<file path="src/rtl/simmem_release_scheduler.sv">
// simmem_release_scheduler
//   Releases messages out of one simmem message bank (write-response or
//   read-data). Each handshake grants at most one enabled slot, chosen
//   round-robin. The granted slot index goes to the bank output stage. The
//   one-hot of the released slot goes back to the delay calculator, which
//   retires that slot.
//
//   Handshake: the offer is out_valid_o/out_addr_o, and a release happens in
//   any cycle with out_valid_o && out_ready_i. Once raised, the offer is never
//   withdrawn. out_addr_o does not change until the handshake completes.
//
// Ports
//   clk_i                  clock
//   rst_i                  synchronous, active-high reset
//   release_en_onehot_i    per-slot release enable (multi-hot)
//   out_ready_i            output stage accepts the offered slot
//   out_valid_o            a slot is being offered
//   out_addr_o             offered slot index
//   released_addr_onehot_o one-hot of the slot released this cycle, else 0
//   busy_o                 offer pending or any slot still inflight
//   release_cnt_o          (SIMMEM_RELEASE_SCHED_STATS_EN) saturating handshake count
//   stall_cnt_o            (SIMMEM_RELEASE_SCHED_STATS_EN) saturating valid&&!ready count
//
// Optional feature macro: SIMMEM_RELEASE_SCHED_STATS_EN

module simmem_release_scheduler #(
    parameter int NumSlots = 16
) (
    input  logic                        clk_i,
    input  logic                        rst_i,
    input  logic [NumSlots-1:0]         release_en_onehot_i,
    input  logic                        out_ready_i,
    output logic                        out_valid_o,
    output logic [$clog2(NumSlots)-1:0] out_addr_o,
    output logic [NumSlots-1:0]         released_addr_onehot_o,
`ifdef SIMMEM_RELEASE_SCHED_STATS_EN
    output logic [31:0]                 release_cnt_o,
    output logic [31:0]                 stall_cnt_o,
`endif
    output logic                        busy_o
);

    localparam int SlotIdxW = $clog2(NumSlots);

    typedef enum logic {
        IDLE  = 1'b0,
        OFFER = 1'b1
    } state_e;

    state_e                state_q, state_d;
    logic [SlotIdxW-1:0]   out_addr_q, out_addr_d;
    logic [SlotIdxW-1:0]   rr_ptr_q, rr_ptr_d;
    logic [NumSlots-1:0]   inflight_q, inflight_d;

    logic                  handshake;
    logic [NumSlots-1:0]   hs_onehot;
    logic [NumSlots-1:0]   eligible;
    logic [NumSlots-1:0]   eligible_after_hs;
    logic [SlotIdxW-1:0]   next_addr;
    logic                  grant_load;
    logic [SlotIdxW-1:0]   grant_idx;

    // Index following idx, wrapping at NumSlots-1 (NumSlots need not be a power of two).
    function automatic logic [SlotIdxW-1:0] inc_idx(input logic [SlotIdxW-1:0] idx);
        if (idx == SlotIdxW'(NumSlots - 1)) begin
            return '0;
        end
        return idx + 1'b1;
    endfunction

    // Round-robin pick. The vector is duplicated so that a single upward
    // priority search starting at `start` covers the wrap to slot 0.
    function automatic logic [SlotIdxW-1:0] rr_pick(input logic [NumSlots-1:0] vec,
                                                    input logic [SlotIdxW-1:0] start);
        logic [2*NumSlots-1:0] dbl;
        logic [2*NumSlots-1:0] below;
        logic [SlotIdxW:0]     idx;
        dbl   = {vec, vec};
        below = ({{(2*NumSlots-1){1'b0}}, 1'b1} << start) - 1'b1;
        dbl   = dbl & ~below;
        idx   = '0;
        for (int i = 2*NumSlots-1; i >= 0; i--) begin
            if (dbl[i]) begin
                idx = i[SlotIdxW:0];
            end
        end
        if (idx >= (SlotIdxW+1)'(NumSlots)) begin
            idx = idx - (SlotIdxW+1)'(NumSlots);
        end
        return idx[SlotIdxW-1:0];
    endfunction

    // State register
    always_ff @(posedge clk_i) begin
        if (rst_i) begin
            state_q    <= IDLE;
            out_addr_q <= '0;
            rr_ptr_q   <= '0;
            inflight_q <= '0;
        end else begin
            state_q    <= state_d;
            out_addr_q <= out_addr_d;
            rr_ptr_q   <= rr_ptr_d;
            inflight_q <= inflight_d;
        end
    end

    // The handshake is gated by reset, so no release pulse leaves during a reset cycle.
    assign handshake         = (state_q == OFFER) && out_ready_i && !rst_i;
    assign hs_onehot         = handshake ? (NumSlots'(1) << out_addr_q) : '0;
    assign eligible          = release_en_onehot_i & ~inflight_q;
    assign eligible_after_hs = eligible & ~hs_onehot;
    assign next_addr         = inc_idx(out_addr_q);

    // Next-state logic
    always_comb begin
        state_d    = state_q;
        out_addr_d = out_addr_q;
        rr_ptr_d   = rr_ptr_q;
        grant_load = 1'b0;
        grant_idx  = '0;
        // A bit clears once its enable drops. This covers the calculator's
        // one-cycle enable-clear lag. A new release sets the bit, and the set wins.
        inflight_d = (inflight_q & release_en_onehot_i) | hs_onehot;
        unique case (state_q)
            IDLE: begin
                if (|eligible) begin
                    grant_load = 1'b1;
                    grant_idx  = rr_pick(eligible, rr_ptr_q);
                    out_addr_d = grant_idx;
                    state_d    = OFFER;
                end
            end
            OFFER: begin
                if (handshake) begin
                    rr_ptr_d = next_addr;
                    // Back-to-back re-grant gives one release per cycle.
                    if (|eligible_after_hs) begin
                        grant_load = 1'b1;
                        grant_idx  = rr_pick(eligible_after_hs, next_addr);
                        out_addr_d = grant_idx;
                    end else begin
                        state_d = IDLE;
                    end
                end
            end
            default: state_d = IDLE;
        endcase
    end

    // Output logic
    always_comb begin
        out_valid_o            = (state_q == OFFER);
        out_addr_o             = out_addr_q;
        released_addr_onehot_o = hs_onehot;
        busy_o                 = (state_q == OFFER) || (|inflight_q);
    end

`ifdef SIMMEM_RELEASE_SCHED_STATS_EN
    logic [31:0] release_cnt_q, release_cnt_d;
    logic [31:0] stall_cnt_q, stall_cnt_d;

    always_comb begin
        release_cnt_d = release_cnt_q;
        stall_cnt_d   = stall_cnt_q;
        if (handshake && (release_cnt_q != '1)) begin
            release_cnt_d = release_cnt_q + 32'd1;
        end
        if ((state_q == OFFER) && !out_ready_i && (stall_cnt_q != '1)) begin
            stall_cnt_d = stall_cnt_q + 32'd1;
        end
    end

    always_ff @(posedge clk_i) begin
        if (rst_i) begin
            release_cnt_q <= '0;
            stall_cnt_q   <= '0;
        end else begin
            release_cnt_q <= release_cnt_d;
            stall_cnt_q   <= stall_cnt_d;
        end
    end

    assign release_cnt_o = release_cnt_q;
    assign stall_cnt_o   = stall_cnt_q;
`endif

    // Protocol and consistency checks
    a_released_onehot0 : assert property (@(posedge clk_i) disable iff (rst_i)
        $onehot0(released_addr_onehot_o));
    a_offer_stable : assert property (@(posedge clk_i) disable iff (rst_i)
        (out_valid_o && !out_ready_i) |=> (out_valid_o && $stable(out_addr_o)));
    a_grant_enabled : assert property (@(posedge clk_i) disable iff (rst_i)
        grant_load |-> release_en_onehot_i[grant_idx]);
    a_no_enable_withdraw : assert property (@(posedge clk_i) disable iff (rst_i)
        out_valid_o |-> release_en_onehot_i[out_addr_o]);

endmodule

</file>
<file path="config.mk">
export PLATFORM = asap7
export DESIGN_NAME = simmem_release_scheduler
export DESIGN_NICKNAME = d
export VERILOG_FILES = /design/src/rtl/simmem_release_scheduler.sv
export SDC_FILE = /design/constraint.sdc
export NUM_CORES = 1
export LEC_CHECK = 0
export ABC_AREA = 1
export BUFFER_PORTS_ARGS = -buffer_cell BUFx2_ASAP7_75t_R
export CELL_PAD_IN_SITES_DETAIL_PLACEMENT = 0
export CELL_PAD_IN_SITES_GLOBAL_PLACEMENT = 2
export CORE_MARGIN = 2
export CORE_UTILIZATION = 38
export CORNER = WC
export CTS_CLUSTER_DIAMETER = 30
export CTS_CLUSTER_SIZE = 30
export DETAILED_ROUTE_END_ITERATION = 8
export HOLD_SLACK_MARGIN = 15.0
export PLACE_DENSITY = 0.92
export SLEW_MARGIN = 20
export SYNTH_ARGS = -nofsm -noshare
export SYNTH_HDL_FRONTEND = slang
export SYNTH_SLANG_ARGS = --single-unit
export TNS_END_PERCENT = 5
</file>
<file path="constraint.sdc">
# times in ps, capacitances in fF
create_clock -name clk_i -period 1770 [get_ports clk_i]
set_input_delay 177 -clock clk_i [delete_from_list [all_inputs] [get_ports clk_i]]
set_output_delay 177 -clock clk_i [all_outputs]
set_load 1 [all_outputs]
</file>
==> flow_summary_export.csv, run 1 <==
group,metric,value,unit
pwr,internal-power,25.86,uW
pwr,p_total,40.49,uW
timing,fmax,1.333,GHz
floorplan,ios,41,
clocking,clock_latency,80,ps
synth,synth.distinct_cells,34,
synth,synth_top_area_cell,"DFFHQNx1",
routing,vias_per_cell,6.734,
layout,fin_nets,443,
timing,setup_violations,0,
floorplan,rows,37,
pwr,share_seq_of_total_power,0.363,
timing,fin_tns_setup,0,ps
timing,slew_headroom,0.2473,
clocking,clockBufferDepth,2,
clocking,cts.repair.resized,0,
layout,fill_cells,575,
routing,num_vias,3347,
worst_setup_path,max_stage_delay,191,ps
worst_setup_path,path_max_fanout,17,
pwr,switching_power,14.11,uW
timing,worst_clock_skew,11.21,ps
global_routing,first_global_vias,3075,
synth,ys_ff_latch,25,
timing,hold_ws,115.6,ps
synth,syn-num-nets,414,
synth,synth_cells,395,
placed_design,gp_congestion,0.5963,
worst_setup_path,crit_chain,"INVx2, NAND3x1, OAI21x1, INVx2, NOR2x1, INVx1, AND3x1, OAI21x1, NAND2x1, AND3x1, OR3x1, NAND2x1, AO21x1, AO21x1, AO21x1, AO21x1, AOI221x1",
pwr,switching_share,0.3484,
pwr,peakVddDrop,0.0002614,V
placed_design,io_buffers,40,
global_routing,grt_pass1_wl,1.630,mm
routing,routed_wl,1.078,mm
floorplan,initial_core_util,0.3929,
placed_design,dp_hpwl,911.9,um
clocking,htreeDepth,1,
floorplan,die_x,14.24,um
timing,period_needed,749.9,ps
pwr,clockPowerShare,0.254,
routing,drt_iter0_drc,73,
worst_setup_path,slowest_stage,"DFFHQNx1",
clocking,cts_tree,"built",
worst_setup_path,cp-start-kind,"flip-flop",
timing,rsz0062_at_grt,"no",
pwr,combPwrFrac,0.383,
layout,diodes,0,
synth,avgSynthCellArea,0.1009,um^2
clocking,ctsRootBufferMaster,"BUFx2",
clocking,worst_setup_hold_path_clk_slew,79,ps
timing,worstMarginPinSlew,240.8,ps
floorplan,dieHeight,14.24,um
synth,synthArstFlopShare,0,
synth,synth-seq-area-share,0.1829,
worst_setup_path,worstPathArrival,812,ps
status,outcome,"completed",
clocking,postCtsSetupBuffers,0,
clocking,cts_made_buffers,3,
floorplan,die_area,202.8,um^2
pwr,power_leakage,520.0,nW
worst_setup_path,worst-path-buf-inv,3,
run,drv_cap,0,
layout,drive_above_1_share,0.3215,
layout,syn_to_final_growth,10.21,%
floorplan,core_region_area,101.4,um^2
global_routing,grt_use_total,0.06428,
pwr,powerDensity,921.9,nW/um^2
timing,hold_violations,0,
synth,ys_warn_count,1,
synth,synth_area_leaders,"DFFHQNx1, AND2x2, NOR2x1",
worst_hold_path,hold_path_class,"flip-flop to flip-flop",
routing,drc,0,
worst_setup_path,crit_type,"flip-flop to flip-flop",
global_routing,grt_overflow,0,
clocking,ctsHoldBuffers,0,
timing,slew_viol_final,0,
routing,ant_nets,0,
worst_setup_path,end_kind,"flip-flop",
global_routing,grt_max_degree,21,
worst_setup_path,cp.required,1832,ps
synth,synth_top_area_share,0.1829,
synth,synthTopCellsByCount,"INVx1, AND2x2, NOR2x1",
routing,routedWlPerCell,2.169,um
routing,firstDrtPassIters,3,
timing,fin_crit_sh,0.4237,
synth,synth_flop_cell,"DFFHQNx1",
synth,synth_most_common_cell,"INVx1",
worst_setup_path,cp_common_cell,"AO21x1",
synth,netlist_area,39.85,um^2
worst_setup_path,crit_family,"simple AND/OR/NAND/NOR gates",
clocking,clock_sinks,25,
placed cells by master, fill, tap and decap left out, drive strengths merged, types with 2 or more instances in the layout:
cell / Yosys / layout
AND3: 26 / 26
AND2: 49 / 49
AOI21: 21 / 21
OAI21: 20 / 20
BUF: 16 / 44
NAND3: 2 / 2
AND4: 2 / 2
NOR2: 50 / 50
NAND2: 26 / 26
OA211: 7 / 7
DFFHQN: 25 / 25
AOI221: 2 / 2
OR3: 16 / 16
OA21: 21 / 21
INV: 70 / 70
AO21: 35 / 35
OR4: 2 / 2
tightest hold or removal path, delay by kind of cell, from the launching register on:
| family | cells | cell delay [ps] |
|---|---|---|
| and+or+nand+nor | 1 | 22 |
| DFF | 1 | 96 |
| AOI/OAI and AO/OA | 1 | 34 |
metrics by stage:
step,instances,worst slack [ps],utilization,instance area [um^2]
3_5_place_dp,493,960.4,0.4265,43.26
6_report,497,1020,0.4330,43.92
3_3_place_gp,493,968.6,0.4265,43.26
2_1_floorplan,395,1075,-,39.85
5_1_grt,497,994.3,0.4330,43.92
4_1_cts,497,1030,0.4330,43.92
flip-flops by register name (all words and copies together) (netlist names):
name,flops
out_valid_o,1
inflight_q,16
rr_ptr_q,4
out_addr_o,4
area by class of cell:
class	count	area (um^2)	share of cell area
clock buffers	4	0.6561	0.01494
inverters	70	3.281	0.07470
multi-input cells	284	27.61	0.6288
flip-flops and latches	25	7.290	0.1660
well taps	74	2.158	0.04914
repair buffers	40	2.916	0.06640
cells by family (layout without fill, tap and decap cells):
kind of cell           count (synthesis)  in the layout  share of synthesized area
DFF                                   25             25                     0.1829
AOI/OAI and AO/OA                    108            108                     0.2894
buffers and inverters                 86            114                     0.1240
and+or+nand+nor                      176            176                     0.4036
routing by layer:
| metal | track usage | up-vias | wire, um | share of wire |
|---|---|---|---|---|
| M1 | - | 1330 | - | - |
| M2 | 0.1384 | 1780 | 406 | 0.38 |
| M3 | 0.1397 | 194 | 542 | 0.50 |
| M4 | 0.01759 | 43 | 98 | 0.091 |
| M5 | 0.01356 | 0 | 30 | 0.028 |
| M6 | 0 | 0 | 0 | 0 |
| M7 | 0 | - | 0 | 0 |
power groups by stage:
stage / Clock, mW / Combinational, mW / Sequential [mW]
after floorplan: 0 / 0.0141 / 0.0145
after global placement: 0 / 0.0155 / 0.0152
after global routing: 0.0106 / 0.0163 / 0.0148
final: 0.0103 / 0.0155 / 0.0147
after detailed placement: 0 / 0.0155 / 0.0152
after CTS: 0.0102 / 0.0155 / 0.0147
worst paths after layout:
check                        startpoint                    endpoint  slack [ps]  cells after the start
max          out_addr_o[3]$_SDFFE_PP0P_  out_addr_o[1]$_SDFFE_PP0P_        1020                     17
min            inflight_q[3]$_SDFF_PP0_    inflight_q[3]$_SDFF_PP0_         116                      2
max reg2reg  out_addr_o[3]$_SDFFE_PP0P_  out_addr_o[1]$_SDFFE_PP0P_        1020                     17
min reg2reg    inflight_q[3]$_SDFF_PP0_    inflight_q[3]$_SDFF_PP0_         116                      2
No activity file was read; power rests on OpenSTA's default activity.
==> run 2, diff against run 1 <==
- CORE_UTILIZATION: 38 -> 32
- PLACE_DENSITY: 0.92 -> 0.84
- clock period: 1770 -> 670 ps (I/O delays scaled with it)
==> run 2 against run 1 <==
- fmax increased by 19%
- clock skew decreased by 4.6 ps
- sequential cell count unchanged
- critical path depth increased by 3
==> flow_summary_export.csv, run 2 (synthesis results as in run 1) <==
group,metric,value,unit
timing,rsz0062_at_grt,"no",
clocking,ctsHoldBuffers,0,
pwr,powerDensity,2433,nW/um^2
clocking,clock_latency,82,ps
timing,finalWorstSetupSlack,38.04,ps
clocking,worst_setup_hold_path_clk_slew,46,ps
timing,slew_headroom,0.6317,
global_routing,first_global_vias,3270,
timing,hold_ws,35.17,ps
global_routing,grt_overflow,0,
worst_setup_path,crit_chain,"NOR2x1, NAND2x1, NOR2x2, NOR2x1, AOI21x1, OAI21x1, AOI21x1, OAI21x1, AOI21x1, OAI21x1, AOI21x1, OAI21x1, AOI21x1, OAI21x1, AOI21x1, OAI21x1, AOI21x1, OAI21x1, NAND2x1, AOI21x1",
global_routing,grt_use_total,0.05749,
worst_setup_path,timing.rr.start,"out_addr_o[0]$_SDFFE_PP0P_",
routing,drt_iter0_drc,69,
placed_design,place_ws,35.15,ps
global_routing,grt_pass1_wl,1.687,mm
pwr,power_leakage,544.9,nW
worst_setup_path,worstPathArrival,698,ps
floorplan,dieHeight,15.16,um
pwr,peakVddDrop,0.0008758,V
clocking,postCtsSetupBuffers,0,
worst_hold_path,hold_path_class,"input pin to flip-flop",
floorplan,initial_core_util,0.3333,
timing,hold_violations,0,
timing,fmax,1.582,GHz
timing,fin_tns_setup,0,ps
routing,num_vias,3422,
run,drv_cap,0,
layout,layout_commonest_cell,"INVx1",
worst_hold_path,hp-start,"out_ready_i",
status,outcome,"completed",
clocking,cts_tree,"built",
layout,fin_area,45.49,um^2
routing,routed_wl,1.094,mm
global_routing,grt_max_degree,20,
placed_design,placed_area,44.53,um^2
layout,layout_common_cells,"INVx1, BUFx2, AND2x2, NOR2x1, AO21x1",
layout,fin_nets,461,
pwr,p_total,110.7,uW
timing,slew_viol_final,0,
worst_setup_path,path_max_fanout,5,
worst_setup_path,crit_type,"flip-flop to flip-flop",
worst_setup_path,cp_common_cell,"AOI21x1",
routing,routedWlPerCell,2.100,um
routing,ant_nets,0,
routing,vias_per_cell,6.568,
clocking,clock_sinks,25,
clocking,cts_made_buffers,3,
layout,regMostFlops,"inflight_q",
clocking,cts.repair.resized,0,
worst_setup_path,slowest_stage,"DFFHQNx1",
clocking,ctsRootBufferMaster,"BUFx4",
floorplan,ios,41,
placed_design,io_buffers,40,
floorplan,die_x,15.16,um
routing,drc,0,
placed_design,dp_hpwl,951.3,um
floorplan,rows,40,
worst_setup_path,cp.required,736,ps
timing,worst_clock_skew,6.579,ps
timing,fin_crit_sh,0.9432,
timing,period_needed,632.0,ps
worst_setup_path,max_stage_delay,115,ps
layout,largest_reg_flops,16,
worst_setup_path,cp-start-kind,"flip-flop",
layout,diodes,0,
timing,worstMarginPinSlew,117.9,ps
placed_design,gp_congestion,0.5643,
routing,firstDrtPassIters,2,
timing,setup_violations,0,
floorplan,core_region_area,119.6,um^2
clocking,htreeDepth,1,
floorplan,die_area,229.8,um^2
layout,syn_to_final_growth,14.16,%
worst_setup_path,critPathLaunch,"out_addr_o[0]$_SDFFE_PP0P_",
clocking,clockBufferDepth,2,
worst_setup_path,end_kind,"flip-flop",
layout,drive_above_1_share,0.3492,
## run 2: changes by cell type in the layout (fill, tap and decap cells not counted), sizes merged
| cell | change |
|---|---|
| BUF | +18 |
## run 2: power by group
group | switching (mW) | internal, mW | total [mW]
clock network | 0.0118 | 0.0181 | 0.0299
logic | 0.0245 | 0.0182 | 0.0432
registers | 0.00158 | 0.0360 | 0.0376
## run 2: worst max-delay path, delay by kind of cell (launching register included)
kind             cells  cell delay [ps]
AND/OR/NAND/NOR      5              190
flip-flops           1              115
AO/OA/AOI/OAI       15              309
## run 2: layout make-up
cell class / count / area (um^2)
Fill cell: 654 / 74.07
Clock buffer: 4 / 0.7436
Tap cell: 80 / 2.333
Sequential cell: 25 / 7.290
Inverter: 70 / 3.281
Timing Repair Buffer: 58 / 4.228
Multi-Input combinational cell: 284 / 27.61
## run 2: per-stage QoR
| step | util | std cells |
|---|---|---|
| 6_report | 0.3805 | 521 |
| 5_1_grt | 0.3805 | 521 |
| 4_1_cts | 0.3787 | 518 |
| 3_5_place_dp | 0.3724 | 514 |
| 3_3_place_gp | 0.3724 | 514 |
| 2_1_floorplan | - | 395 |
## run 2: routing by layer
layer  routed length [um]  GRT usage  up-vias
M7                      0          0        -
M3                    556     0.1254      167
M2                    413     0.1244     1855
M4                     86   0.009569       34
M5                     37    0.01677        0
M1                      -          -     1366
M6                      0          0        0
## run 2: worst paths after layout
check | endpoint | slack (ps) | depth (start not counted)
max | out_addr_o[0]$_SDFFE_PP0P_ | 38 | 20
min | out_valid_o$_SDFF_PP0_ | 35 | 4
max reg2reg | out_addr_o[0]$_SDFFE_PP0P_ | 38 | 20
min reg2reg | inflight_q[3]$_SDFF_PP0_ | 118 | 2
==> run 3, diff against run 2 <==
- PLACE_DENSITY: 0.84 -> not set
- PLACE_DENSITY_LB_ADDON: not set -> 0.1
==> run 3 against run 2 <==
- critical path depth down 3
- clock skew shrank 1.3 ps
- sequential share of layout area grew 0.20 points
- register-to-register slack worse by 12 ps
- final area decreased by 1.2%
- global-route usage is 0.41 points higher
- non-clock buffer count down 3
- setup slack got worse by 12 ps
- largest power group unchanged
- highest routed layer unchanged
==> flow_summary_export.csv, run 3 (synthesis results as in run 1) <==
group,metric,value,unit
status,outcome,"completed",
clocking,clock_latency,81,ps
routing,routedWlPerCell,2.286,um
routing,ant_nets,0,
routing,num_vias,3294,
floorplan,die_x,15.16,um
worst_setup_path,cp-start-kind,"flip-flop",
timing,worst_clock_skew,5.302,ps
pwr,p_total,99.58,uW
clocking,clockBufferDepth,2,
timing,worstMarginPinSlew,124.4,ps
worst_setup_path,cp_common_cell,"AO21x1",
worst_setup_path,crit_chain,"NOR2x1, NAND3x1, OAI21x1, INVx2, NOR2x1, INVx1, AND3x1, OAI21x1, NAND2x1, AND3x1, OR3x1, NAND2x1, AO21x1, AO21x1, AO21x1, AO21x1, AOI221x1",
clocking,htreeDepth,1,
worst_setup_path,cp.required,734,ps
layout,finalNonFillerCells,518,
worst_setup_path,worstPathArrival,709,ps
layout,layout_common_cells,"INVx1, BUFx2, AND2x2, NOR2x1, AO21x1",
global_routing,grt_use_total,0.06157,
worst_setup_path,r2r_slack,26,ps
floorplan,rows,40,
clocking,ctsHoldBuffers,0,
floorplan,initial_core_util,0.3333,
pwr,peakVddDrop,0.001329,V
global_routing,grt_max_degree,20,
placed_design,dp_hpwl,1.007,mm
placed_design,place_ws,27.26,ps
timing,setup_violations,0,
layout,fill_cells,679,
placed_design,placed_area,44.47,um^2
layout,final_core_util,0.3757,
floorplan,ios,41,
routing,drt_iter0_drc,37,
clocking,ctsRootBufferMaster,"BUFx4",
worst_setup_path,crit_type,"flip-flop to flip-flop",
clocking,worst_setup_hold_path_clk_slew,44,ps
routing,drc,0,
routing,routed_wl,1.184,mm
layout,largest_reg_flops,16,
layout,layout_commonest_cell,"INVx1",
worst_setup_path,r2r_cells,17,
timing,slew_viol_final,0,
worst_setup_path,slowest_stage,"DFFHQNx1",
global_routing,grt_overflow,0,
placed_design,io_buffers,40,
placed_design,dp_cells,513,
timing,finalWorstSetupSlack,25.72,ps
clocking,clock_sinks,25,
floorplan,die_area,229.8,um^2
timing,fmax,1.552,GHz
routing,vias_per_cell,6.359,
timing,slew_headroom,0.6114,
run,drv_cap,0,
clocking,cts.repair.resized,0,
worst_setup_path,end_kind,"flip-flop",
worst_setup_path,timing.rr.end,"out_addr_o[1]$_SDFFE_PP0P_",
worst_hold_path,whs_path_depth,4,
timing,period_needed,644.3,ps
worst_setup_path,timing.rr.start,"out_addr_o[1]$_SDFFE_PP0P_",
clocking,cts_made_buffers,3,
layout,regMostFlops,"inflight_q",
clocking,cts_tree,"built",
layout,fin_nets,458,
clocking,postCtsSetupBuffers,0,
global_routing,grt_pass1_wl,1.761,mm
layout,drive_above_1_share,0.3447,
layout,fin_area,44.92,um^2
worst_hold_path,hp-start,"out_ready_i",
placed_design,gp_congestion,0.5787,
pwr,powerDensity,2217,nW/um^2
worst_setup_path,max_stage_delay,123,ps
timing,fin_tns_setup,0,ps
worst_hold_path,holdPathEnd,"out_valid_o$_SDFF_PP0_",
floorplan,dieHeight,15.16,um
routing,firstDrtPassIters,4,
worst_hold_path,hold_path_class,"input pin to flip-flop",
timing,hold_violations,0,
global_routing,first_global_vias,3091,
layout,diodes,0,
worst_setup_path,path_max_fanout,7,
floorplan,core_region_area,119.6,um^2
timing,hold_ws,38.64,ps
timing,rsz0062_at_grt,"no",
timing,fin_crit_sh,0.9616,
pwr,power_leakage,533.1,nW
layout,syn_to_final_growth,12.73,%
run 3: worst max-delay path by stage:
stage / slack (ps) / from / end / depth (start not counted)
2_1_floorplan: 75 / out_addr_o[0]$_SDFFE_PP0P_ / out_addr_o[2]$_SDFFE_PP0P_ / 15
4_1_cts: 24 / out_addr_o[1]$_SDFFE_PP0P_ / out_addr_o[1]$_SDFFE_PP0P_ / 17
3_3_place_gp: 21 / out_addr_o[1]$_SDFFE_PP0P_ / out_addr_o[1]$_SDFFE_PP0P_ / 17
3_5_place_dp: 27 / out_addr_o[1]$_SDFFE_PP0P_ / out_addr_o[1]$_SDFFE_PP0P_ / 17
5_1_grt: 0.6 / out_addr_o[3]$_SDFFE_PP0P_ / out_addr_o[0]$_SDFFE_PP0P_ / 20
6_report: 26 / out_addr_o[1]$_SDFFE_PP0P_ / out_addr_o[1]$_SDFFE_PP0P_ / 17
run 3: per-layer routing:
metal | GRT usage | vias to the layer above | share of wire | wire length [um]
M1 | - | 1361 | - | -
M2 | 0.1348 | 1765 | 0.41 | 486
M3 | 0.1295 | 132 | 0.50 | 591
M4 | 0.01743 | 36 | 0.061 | 72
M5 | 0.01520 | 0 | 0.028 | 33
M6 | 0 | 0 | 0 | 0
M7 | 0 | - | 0 | 0
run 3: layout make-up:
type,instances,area [um^2],area share
inverters,70,3.281,0.07303
multi-input cells,284,27.61,0.6147
well taps,80,2.333,0.05193
repair buffers,55,4.024,0.08958
flip-flops and latches,25,7.290,0.1623
clock buffers,4,0.3791,0.008439
run 3: where the power goes:
group,switching (mW),internal (mW)
clock network,0.0115,0.00751
logic,0.0245,0.0178
registers,0.00174,0.0360
run 3: critical path: cells and delay by family (launching register included):
kind | cells | cell delay (ps)
flip-flops | 1 | 123
AND/OR/NAND/NOR | 8 | 256
buffers and inverters | 2 | 42
AO/OA/AOI/OAI | 7 | 204
